==> src/rtl/forward_resolver.sv <==
// forward_resolver
//   Forwarding-decision stage between the ingress packet buffer and the
//   per-egress write queues. Each accepted frame descriptor triggers an
//   address-table lookup; the result becomes a unicast, flood (ingress port
//   excluded) or drop decision. Unicast/flood decisions are queued and
//   delivered to egress ports through a per-port valid/ready handshake.
//   Drops are reported as a one-cycle pulse.
//
// Ports
//   clk, rst_n                      clock, asynchronous active-low reset
//   req_valid_i/req_ready_o         descriptor handshake (ready is credit based)
//   req_start_ptr_i                 buffer start pointer of the frame
//   req_dest_addr_i                 destination MAC (first octet in [47:40])
//   req_src_port_i                  ingress port
//   lookup_en_o/lookup_addr_o       address-table lookup strobe and key
//   lookup_hit_i/lookup_port_i      table result, LOOKUP_LAT cycles after strobe
//   write_reqs_o/port_ready_i       per-egress request / accept
//   start_ptr_o, flood_o            head decision pointer and flood flag
//   drop_valid_o, drop_ptr_o        drop pulse and pointer to free
//   unicast_cnt_o, flood_cnt_o, drop_cnt_o  wrapping decision counters
module forward_resolver #(
  parameter int NUM_PORTS  = 4,
  parameter int ADDR_W     = 12,
  parameter int LOOKUP_LAT = 2,
  parameter int FIFO_DEPTH = 4,
  parameter int CNT_W      = 32
) (
  input  logic                         clk,
  input  logic                         rst_n,
  input  logic                         req_valid_i,
  output logic                         req_ready_o,
  input  logic [ADDR_W-1:0]            req_start_ptr_i,
  input  logic [47:0]                  req_dest_addr_i,
  input  logic [$clog2(NUM_PORTS)-1:0] req_src_port_i,
  output logic                         lookup_en_o,
  output logic [47:0]                  lookup_addr_o,
  input  logic                         lookup_hit_i,
  input  logic [$clog2(NUM_PORTS)-1:0] lookup_port_i,
  output logic [NUM_PORTS-1:0]         write_reqs_o,
  input  logic [NUM_PORTS-1:0]         port_ready_i,
  output logic [ADDR_W-1:0]            start_ptr_o,
  output logic                         flood_o,
  output logic                         drop_valid_o,
  output logic [ADDR_W-1:0]            drop_ptr_o,
  output logic [CNT_W-1:0]             unicast_cnt_o,
  output logic [CNT_W-1:0]             flood_cnt_o,
  output logic [CNT_W-1:0]             drop_cnt_o
);

  localparam int PW  = $clog2(NUM_PORTS);
  localparam int FAW = $clog2(FIFO_DEPTH);
  localparam int OW  = $clog2(FIFO_DEPTH + 1);

  function automatic logic [NUM_PORTS-1:0] port_bit(input logic [PW-1:0] p);
    logic [NUM_PORTS-1:0] r;
    for (int i = 0; i < NUM_PORTS; i++) r[i] = (p == PW'(i));
    return r;
  endfunction

  logic                 accept;
  logic                 vld_p [0:LOOKUP_LAT];
  logic [ADDR_W-1:0]    ptr_p [0:LOOKUP_LAT];
  logic [PW-1:0]        src_p [0:LOOKUP_LAT];
  logic                 grp_p [0:LOOKUP_LAT];

  logic                 d_vld, d_flood, d_uni, d_drop, d_enq;
  logic [NUM_PORTS-1:0] d_mask;

  logic [NUM_PORTS-1:0] fifo_mask  [FIFO_DEPTH];
  logic [ADDR_W-1:0]    fifo_ptr   [FIFO_DEPTH];
  logic                 fifo_flood [FIFO_DEPTH];
  logic [FAW:0]         wr_idx, rd_idx;
  logic                 fifo_empty, push, pop, bypass;

  logic [NUM_PORTS-1:0] remain;
  logic                 head_free, retire;
  logic [OW-1:0]        out_q, out_next;

  assign accept = req_valid_i && req_ready_o;

  // ---- stage p0..pLAT: lookup strobe and tag pipeline ----
  always_ff @(posedge clk or negedge rst_n) begin
    if (!rst_n) begin
      lookup_en_o   <= 1'b0;
      lookup_addr_o <= '0;
      for (int k = 0; k <= LOOKUP_LAT; k++) vld_p[k] <= 1'b0;
    end else begin
      lookup_en_o <= accept;
      vld_p[0]    <= accept;
      if (accept) lookup_addr_o <= req_dest_addr_i;
      for (int k = 1; k <= LOOKUP_LAT; k++) vld_p[k] <= vld_p[k-1];
    end
  end

  always_ff @(posedge clk) begin
    if (accept) begin
      ptr_p[0] <= req_start_ptr_i;
      src_p[0] <= req_src_port_i;
      grp_p[0] <= req_dest_addr_i[40];
    end
    for (int k = 1; k <= LOOKUP_LAT; k++) begin
      ptr_p[k] <= ptr_p[k-1];
      src_p[k] <= src_p[k-1];
      grp_p[k] <= grp_p[k-1];
    end
  end

  // ---- decision: table result meets the last tag stage ----
  always_comb begin
    d_vld   = vld_p[LOOKUP_LAT];
    d_flood = d_vld && (grp_p[LOOKUP_LAT] || !lookup_hit_i);
    d_uni   = d_vld && !grp_p[LOOKUP_LAT] && lookup_hit_i &&
              (lookup_port_i != src_p[LOOKUP_LAT]);
    d_drop  = d_vld && !grp_p[LOOKUP_LAT] && lookup_hit_i &&
              (lookup_port_i == src_p[LOOKUP_LAT]);
    d_enq   = d_flood || d_uni;
    d_mask  = d_flood ? ~port_bit(src_p[LOOKUP_LAT]) : port_bit(lookup_port_i);
  end

  // Head is free when nothing is left pending after this edge's accepts;
  // it then refills from the FIFO, or directly from a new decision.
  always_comb begin
    remain     = write_reqs_o & ~port_ready_i;
    head_free  = (remain == '0);
    retire     = (write_reqs_o != '0) && head_free;
    fifo_empty = (wr_idx == rd_idx);
    pop        = head_free && !fifo_empty;
    bypass     = head_free && fifo_empty && d_enq;
    push       = d_enq && !bypass;
    out_next   = out_q + OW'(accept) - OW'(d_drop) - OW'(retire);
  end

  // ---- decision queue storage ----
  always_ff @(posedge clk) begin
    if (push) begin
      fifo_mask[wr_idx[FAW-1:0]]  <= d_mask;
      fifo_ptr[wr_idx[FAW-1:0]]   <= ptr_p[LOOKUP_LAT];
      fifo_flood[wr_idx[FAW-1:0]] <= d_flood;
    end
  end

  // ---- head stage, credits, drop pulse, counters ----
  always_ff @(posedge clk or negedge rst_n) begin
    if (!rst_n) begin
      wr_idx        <= '0;
      rd_idx        <= '0;
      write_reqs_o  <= '0;
      start_ptr_o   <= '0;
      flood_o       <= 1'b0;
      out_q         <= '0;
      req_ready_o   <= 1'b0;
      drop_valid_o  <= 1'b0;
      drop_ptr_o    <= '0;
      unicast_cnt_o <= '0;
      flood_cnt_o   <= '0;
      drop_cnt_o    <= '0;
    end else begin
      if (push) wr_idx <= wr_idx + 1'b1;
      if (pop)  rd_idx <= rd_idx + 1'b1;

      if (pop) begin
        write_reqs_o <= fifo_mask[rd_idx[FAW-1:0]];
        start_ptr_o  <= fifo_ptr[rd_idx[FAW-1:0]];
        flood_o      <= fifo_flood[rd_idx[FAW-1:0]];
      end else if (bypass) begin
        write_reqs_o <= d_mask;
        start_ptr_o  <= ptr_p[LOOKUP_LAT];
        flood_o      <= d_flood;
      end else begin
        write_reqs_o <= remain;
      end

      // Outstanding = in-flight lookups + queued decisions + busy head.
      out_q       <= out_next;
      req_ready_o <= (out_next < OW'(FIFO_DEPTH));

      drop_valid_o <= d_drop;
      if (d_drop) drop_ptr_o <= ptr_p[LOOKUP_LAT];

      if (d_uni)   unicast_cnt_o <= unicast_cnt_o + 1'b1;
      if (d_flood) flood_cnt_o   <= flood_cnt_o + 1'b1;
      if (d_drop)  drop_cnt_o    <= drop_cnt_o + 1'b1;
    end
  end

endmodule

==> config.mk <==
export PLATFORM = ihp-sg13g2
export DESIGN_NAME = forward_resolver
export DESIGN_NICKNAME = d
export VERILOG_FILES = /design/src/rtl/forward_resolver.sv
export SDC_FILE = /design/constraint.sdc
export NUM_CORES = 1
export LEC_CHECK = 0
export ABC_AREA = 0
export BUFFER_PORTS_ARGS = -buffer_cell sg13g2_buf_2
export CAP_MARGIN = 10
export CORE_ASPECT_RATIO = 0.75
export CORE_MARGIN = 22
export CORE_UTILIZATION = 45
export DETAILED_ROUTE_END_ITERATION = 6
export PLACE_DENSITY = 0.69
export RECOVER_POWER = 50
export SYNTH_ARGS = -nofsm -noshare
export SYNTH_HDL_FRONTEND = slang
export SYNTH_SLANG_ARGS = --single-unit
==> constraint.sdc <==
create_clock -name clk -period 2 [get_ports clk]
set_input_delay 0.6 -clock clk [delete_from_list [all_inputs] [get_ports clk]]
set_output_delay 0.6 -clock clk [all_outputs]
set_load 0.01 [all_outputs]
==> results.txt, run 1 <==
- Result of the run: completed
- Root buffer cell: sg13g2_buf_8
* Class of the tightest hold or removal check: register to register
- The net count of the finished layout is 1381.
* Worst clock skew on the final layout: 0.00868 ns
- Setup repair after global routing left no endpoint under its margin.
- Leaving out fill and tap cells, the most frequent cell in the layout is sg13g2_dfrbpq_1.
- Cell count of the worst hold path: 0
- After detailed routing, the average wire length per cell comes to 30.5 um.
- Compared with the post-synthesis result, the final layout area differs by 22.9%.
* Total GRT Usage: 7.18%
* # setup viols final: 0
- The detail route stage leaves a number of antenna-violating nets equal to 0.
- In this run the count of I/O pins placed on the die edge is 248.
* CTS tree: done
- Endpoint of the worst hold-timing path: src_p[0][4]
- Setup total negative slack on the finished layout was measured at 0 ns.
* Timing-limited maximum frequency: 584 MHz
- Insertion delay of the later-clocked pin in the worst-skew pair: 0.30 ns
- Crit Reg-Reg Startpoint: unicast_cnt_o[13]
- Once the clock tree was built, the setup fixing pass inserted 0 buffers.
- The worst setup path is of the input port to register kind.
- Gp weighted congestion: 0.605
- In the routed layout, each cell is associated on average with a via count of 5.72.
- The analysis attributes to cell leakage a power of 1570 nW.
- The synthesized netlist devotes 7.98% of its cell area to simple gates.
- Pins Over Slew Limit: 0
- Area used by sequential logic in the layout: 14700 um2
* Critical R2R Capture: unicast_cnt_o[28]
* Number of synthesis warnings: 4
* Global-route congestion overflow total: 0
- Distinct cell type count after synthesis: 33
- Cell taking the most area after synthesis: sg13g2_dfrbpq_1
- The pre-antenna-repair detailed-routing pass consisted of 4 iterations.
- Peak supply drop: 6.37 mV
* Post-detailed-placement half-perimeter wirelength: 31200 um
- By area, the combinational part of the netlist is dominated by multiplexers.
* Cell Rows: 51
* Number of non-filler instances in the completed layout: 1310
* CP Data Required Time: 2.18 ns
* DR iter-0 viols: 208
* Avg Synthesized Cell Area: 26.3 um2
* Max-fanout violation count: 0
- Vias in the first global route: 8403
- The clock passes through at most 3 buffers.
- The final layout contains routed wiring with a total length of 40000 um.
- Tap cells: 0
- Data on the critical path arrives at its endpoint at 1.90 ns.
- After synthesis, the largest area contributor takes up 65.2% of total cell area.
- R2R setup slack: 0.38 ns
* # clock sinks: 300
- Die Y: 238 um
- Input/output buffers: 247
- In the synthesized netlist, mux cells make up 16.0% of the area.
- X dimension of the die: 302 um
- FF-to-FF path depth: 6
- The die covers 71900 um2.
* CTS H-tree depth: 3
- STA classifies the critical path startpoint as an input port.
- Post-synthesis share of cell area spent on xor and xnor gates: 7.41%
- Per report_power, the clock group accounts for 23.8% of the total.
* Top cells by area, synth: sg13g2_dfrbpq_1 (65%), sg13g2_mux2_1 (13%), sg13g2_xnor2_1 (5.5%)
- Fraction of the mapped netlist area in compound gates: 0.974%
- Sw Pwr: 4.15 mW
* Cell count after synthesis: 858
- # Max-Cap Violations: 0
- Clock buffers created by TritonCTS: 47
* Fraction of layout cells with a size suffix above 1: 18.5%
- Core area: 49800 um2
- The final hold violation count is 0.
- The library cells used most frequently in the layout, excluding fill and tap cells, are sg13g2_dfrbpq_1 (300), sg13g2_buf_2 (184), sg13g2_mux2_1 (163).
* Switching portion of total power: 20.1%
* Critical path origin: lookup_port_i[1]
- For this configuration, the core starts out at a cell density of 45.3%.
* Start point of the worst hold path: src_p[0][2]
* Area occupied by multi-input gates: 7280 um2
- The filler cells instantiated in the layout total 2576.
* Worst-margin pin slew: 0.378 ns
- Global-route wire length before repair: 60800 um
- Combinational logic is responsible for 18.7% of the overall power.
- Counting tap cells, the placed design contains a total of 1260 instances.
* Pin count of the biggest net entering global routing: 9
* Number of antenna violations at the first check in global routing: 0
* # resized after CTS: 0
* Sequential area share after synthesis: 65.2%
- Cell area power density: 746 nW/um2
* Leading register cell type out of synthesis: sg13g2_dfrbpq_1
- Final critical-path share of the clock period: 85.6%
* Kind of end point of the critical path: register
- In this run, synthesis produced a sequential element count of 300.
- Top fanout value on the critical path: 6
* Antenna cell count: 0
* Reg clk slew, reported paths: 0.03 ns
* Relative contribution of sequential cells to total power: 57.6%
- The routed layout has 7494 vias.
- The number of hold buffers added after CTS was 0.
* Total internal power: 16.5 mW
- Number of DRC violations after detailed routing: 0
- Worst slew margin: 84.9%
- On the final layout, the worst hold slack is 0.189 ns.
- The clock period could shrink to 1.71 ns.
* Total standard cell area after synthesis: 22500 um2
-- cell type report --
cell class | instances | area share (%)
Timing Repair Buffer | 336 | 10.1
Sequential cell | 300 | 53.1
Clock buffer | 49 | 7.32
Tie cell | 113 | 2.96
Clock inverter | 1 | 0.0393
Multi-Input combinational cell | 498 | 26.3
Inverter | 13 | 0.255
-- registers in the layout, indices dropped and copies added (netlist names), 2 cells and up --
signal	cells
flood_cnt_o	32
start_ptr_o	12
out_q	3
wr_idx	3
grp_p	3
rd_idx	3
ptr_p	36
fifo_flood	4
drop_cnt_o	32
vld_p	2
lookup_addr_o	48
unicast_cnt_o	32
fifo_ptr	48
write_reqs_o	4
src_p	6
drop_ptr_o	12
fifo_mask	16
-- layer usage --
metal / vias to the layer above / routed length, um / GRT usage (%) / share of wire [%]
Metal5: - / 0 / 0 / 0
Metal4: 0 / 143 / 0 / 0.36
Metal3: 32 / 20100 / 13.2 / 50
Metal2: 3425 / 19800 / 15.8 / 49
Metal1: 4037 / - / - / -
-- logic make-up (layout without fill, tap and decap cells) --
family,Yosys count,count (layout)
flip-flops,300,300
AND/OR/NAND/NOR,182,182
XOR/XNOR,115,115
buffers and inverters,59,399
AO/OA/AOI/OAI,21,21
other,1,113
multiplexers,180,180
-- worst max path at each step --
stage	to	slack, ns	depth (start not counted)
2_1_floorplan	drop_cnt_o[31]	0.14	7
3_3_place_gp	fifo_ptr[3][0]	0.04	8
3_5_place_dp	unicast_cnt_o[15]	0.02	9
4_1_cts	unicast_cnt_o[15]	0.36	9
5_1_grt	drop_cnt_o[31]	0.18	7
6_report	drop_cnt_o[31]	0.29	7
-- through the flow --
step                      instance area [um2]  setup slack, ns  utilization, %  total power [mW]
after global routing                    27700            0.184            55.6              21.5
after floorplan                         23400            0.145               -              14.5
after detailed placement                25900           0.0215            52.1              16.1
after CTS                               28000            0.363            56.1              21.0
after global placement                  25900           0.0381            52.1              16.0
final                                   27700            0.288            55.6              20.7
-- power groups by stage --
stage / Clock, mW / Sequential (mW) / Combinational [mW]
floorplan: 0 / 11.8 / 2.65
global placement: 0 / 12.0 / 4.03
detailed placement: 0 / 12.0 / 4.09
CTS: 4.99 / 11.9 / 4.09
global route: 5.20 / 12.1 / 4.20
finish: 4.91 / 11.9 / 3.86
-- worst max-delay path, cell delays in order --
cell and delay [ns]:
sg13g2_buf_1 0.11, sg13g2_xor2_1 0.14, sg13g2_nor4_1 0.25, sg13g2_nand3_1 0.24, sg13g2_nor4_2 0.26, sg13g2_nand4_1 0.17
sg13g2_xnor2_1 0.11
-- synthesized netlist by cell type (2+ instances only) --
cell             number
sg13g2_a22oi_1        2
sg13g2_xnor2_1       85
sg13g2_nor2b_1        8
sg13g2_or4_1          2
sg13g2_nand2b_1       5
sg13g2_inv_1         13
sg13g2_dfrbpq_1     300
sg13g2_nor4_2         6
sg13g2_o21ai_1        9
sg13g2_nor4_1         2
sg13g2_nand2_1       47
sg13g2_buf_1         29
sg13g2_nand3_1       32
sg13g2_buf_8          2
sg13g2_buf_2         12
sg13g2_nor3_1        10
sg13g2_nand3b_1       5
sg13g2_and4_1        12
sg13g2_nand4_1       20
sg13g2_nor2_1        13
sg13g2_mux4_1        17
sg13g2_xor2_1        30
sg13g2_and3_1        10
sg13g2_a21oi_1        5
sg13g2_mux2_1       163
sg13g2_a221oi_1       4
sg13g2_buf_16         2
sg13g2_and2_1         8
No activity file was read; power rests on OpenSTA's default activity.
==> inputs of run 2 (changes only) <==
--- a/config.mk
+++ b/config.mk
@@ -12,7 +12,7 @@
 export CORE_MARGIN = 22
 export CORE_UTILIZATION = 45
 export DETAILED_ROUTE_END_ITERATION = 6
-export PLACE_DENSITY = 0.69
+export PLACE_DENSITY_LB_ADDON = 0.25
 export RECOVER_POWER = 50
 export SYNTH_ARGS = -nofsm -noshare
 export SYNTH_HDL_FRONTEND = slang
==> results.txt, run 2 (synthesis gave the netlist of run 1 again) <==
- The clock tree buffer depth came to 3 (unchanged).
- Cell leakage power: 1570 nW (about the same)
- Worst slew margin: 82.5% (was 84.9%)
- The number of input and output port buffers inserted came to 247 (unchanged).
- X dimension of the die: 302 um (unchanged)
- The endpoint kind of the worst setup timing path is a register (unchanged).
- The length of routed Metal3 wiring is 19000 um (was 20100 um).
- The number of nets with antenna violations after routing came to 0 (unchanged).
- The synthesis-to-layout area growth came to 23.2% (was 22.9%).
* Metal4 routed WL: 192 um (was 143 um)
- CP Data Required Time: 2.18 ns (about the same)
* Startpoint class of the critical path: input port (unchanged)
* Initial standard-cell utilization of the core: 45.3% (unchanged)
- The share of total power consumed by net switching came to 19.9% (was 20.1%).
- Most common cell after layout, fill and taps aside: sg13g2_dfrbpq_1 (unchanged)
- The number of tap cells added at floorplan came to 0 (unchanged).
* Global-route wire length before repair: 61000 um (was 60800 um)
* Vias in the first global route: 8321 (was 8403)
- The max-slew violation total from the final report came to 0 (unchanged).
* Global-route congestion overflow total: 0 (unchanged)
- The wire length reported by the detailed router was 39800 um (was 40000 um).
* Leading cell types in the layout, fill and taps excluded: sg13g2_dfrbpq_1 (300), sg13g2_buf_2 (173), sg13g2_mux2_1 (163) (was sg13g2_dfrbpq_1 (300), sg13g2_buf_2 (184), sg13g2_mux2_1 (163))
- Cell area power density: 744 nW/um2 (was 746 nW/um2)
* Hold bufs inserted after CTS: 0 (unchanged)
- The clock-pin slew reported for the worst setup and hold paths after clock tree synthesis was 0.02 ns (was 0.03 ns).
* Hold violation total from the final report: 0 (unchanged)
- The number of DRC violations after detailed-routing iteration 0 came to 241 (was 208).
* Fraction of layout cells with a size suffix above 1: 18.1% (was 18.5%)
- The overall die height is 238 um (unchanged).
* Cell Rows: 51 (unchanged)
* Number of non-filler instances in the completed layout: 1311 (was 1310)
- Class of the tightest hold or removal check: register to register (unchanged)
- The final worst-path cycle share was 83.3% (was 85.6%).
* Full die area: 71900 um2 (unchanged)
- Portion of total power attributed to the clock network: 23.7% (was 23.8%)
- # resized after CTS: 0 (unchanged)
* Cell type group with the largest total delay on the critical path: compound AO/OA/AOI/OAI gates (was simple AND/OR/NAND/NOR gates)
- The cell count along the critical path is 8 (was 7).
- The post-route cell area was 27800 um2 (was 27700 um2).
- Insertion delay of the later-clocked pin in the worst-skew pair: 0.30 ns (about the same)
* Result of the run: completed (unchanged)
* Antenna cell count: 0 (unchanged)
- Routed wirelength normalized by instance count: 30.3 um (was 30.5 um)
- The startpoint-to-endpoint class of the critical path is input port to register (unchanged).
- The cell with the biggest individual delay on the critical path is sg13g2_a21oi_1 (was sg13g2_nor4_2).
- Total internal power: 16.5 mW (about the same)
* Largest stage delay on the critical path: 0.24 ns (was 0.26 ns)
- Metal2 WL: 20600 um (was 19800 um)
- The initial antenna violation count was 0 (unchanged).
- Total placed instance area: 25900 um2 (about the same)
- The combined buffer and inverter count along the critical path came to 3 (was 1).
* Max-fanout violation count: 0 (unchanged)
- Cell count of the worst hold path: 0 (unchanged)
* Relative contribution of sequential cells to total power: 57.7% (was 57.6%)
- The via count is 7382 (was 7494).
* Post-detailed-placement half-perimeter wirelength: 31200 um (about the same)
* Average via count per standard cell: 5.63 (was 5.72)
- The power dissipated by switching net loads came to 4.11 mW (was 4.15 mW).
* Total negative slack for setup checks: 0 ns (unchanged)
- # clock sinks: 300 (unchanged)
* Peak supply drop: 7.95 mV (was 6.37 mV)
- CTS H-tree depth: 3 (unchanged)
- The number of top-level pins was 248 (unchanged).
* Data arrival, critical path: 1.85 ns (was 1.90 ns)
- Total Nets Final: 1382 (was 1381)
* Worst-margin pin slew: 0.439 ns (was 0.378 ns)
* Time the final worst path needs with I/O delays and setup: 1.67 ns (was 1.71 ns)
- Worst clock skew on the final layout: 0.00771 ns (was 0.00868 ns)
* First drt pass iteration count: 4 (unchanged)
- The number of buffers created by CTS was 47 (unchanged).
- The placeable core region came to 49800 um2 (unchanged).
- The TritonCTS clock tree was done (unchanged).
- The power consumption is 20.6 mW (was 20.7 mW).
- The number of placed instances with taps included is 1261 (was 1260).
* Share of power burned in combinational logic: 18.6% (was 18.7%)
- The biggest fanout along the worst timing path was 5 (was 6).
- The global-route total usage across every layer came to 7.21% (was 7.18%).
- Root buffer cell: sg13g2_buf_8 (unchanged)
* Cell breakdown of the critical path: buf_1 -> nand3b_1 -> a21o_1 -> buf_1 -> a21oi_1 -> buf_2 -> mux2_1 -> mux2_1 (was buf_1 -> xor2_1 -> nor4_1 -> nand3_1 -> nor4_2 -> nand4_1 -> xnor2_1)
* Gp weighted congestion: 0.597 (was 0.605)
* # setup viols final: 0 (unchanged)
- Number of DRC violations after detailed routing: 0 (unchanged)
- The pin count of the biggest net entering global routing is 9 (unchanged).
- The number of max-capacitance violations reported was 0 (unchanged).
- Unrepaired setup endpoints after global routing: false (unchanged)
* FF-to-FF path depth: 7 (was 6)
- Number of buffers inserted to repair setup after CTS: 0 (unchanged)
- The highest attainable clock frequency came to 600 MHz (was 584 MHz).
[run 2: cell count changes in the layout (fill, tap and decap cells not counted), sizes merged]
cell | previous run | this run
buf | 385 | 386
[run 2: worst register-to-register path, stage by stage, from the launching register on]
cell	delay (ns)
sg13g2_dfrbpq_1	0.24
sg13g2_and3_1	0.16
sg13g2_nand4_1	0.18
sg13g2_buf_1	0.17
sg13g2_nor4_2	0.31
sg13g2_nand2_1	0.17
sg13g2_nor2_1	0.10
sg13g2_xor2_1	0.11
[run 2: area by class of cell]
type | instances | area, um2
Timing Repair Buffer | 337 | 2840
Clock buffer | 49 | 2030
Fill cell | 2553 | 22000
Multi-Input combinational cell | 498 | 7290
Clock inverter | 1 | 10.9
Sequential cell | 300 | 14700
Tie cell | 113 | 820
Inverter | 13 | 70.8
[run 2: power by group through the flow]
stage	combinational, mW	sequential [mW]	clock [mW]
2_1_floorplan	2.65	11.8	0
3_3_place_gp	3.99	12.0	0
3_5_place_dp	4.04	12.0	0
4_1_cts	4.04	12.0	4.97
5_1_grt	4.19	12.1	5.19
6_report	3.84	11.9	4.89
[run 2: final timing paths]
check	from	end	slack [ns]
worst max register to register	flood_cnt_o[0]	flood_cnt_o[21]	0.44
min in group asynchronous	rst_n	flood_cnt_o[28]	0.84
worst min register to register	vld_p[1]	d_vld	0.19
worst max-delay path	lookup_hit_i	start_ptr_o[10]	0.33
max in group asynchronous	rst_n	unicast_cnt_o[11]	0.49
worst min-delay path	vld_p[1]	d_vld	0.19
[run 2: per-stage QoR]
stage	utilization, %	hold WS [ns]	worst slack (ns)
6_report	55.8	0.191	0.333
3_5_place_dp	52.0	0.184	0.00391
3_3_place_gp	52.0	0.184	0.0206
4_1_cts	56.1	0.191	0.339
5_1_grt	55.8	0.192	0.215
2_1_floorplan	-	0.184	0.145
[run 2: layer usage]
layer	part of all wire [%]	vias to the layer above	GRT usage, %
Metal3	48	29	12.6
Metal5	0	-	0
Metal1	-	4051	-
Metal4	0.48	0	0.00593
Metal2	52	3302	16.6
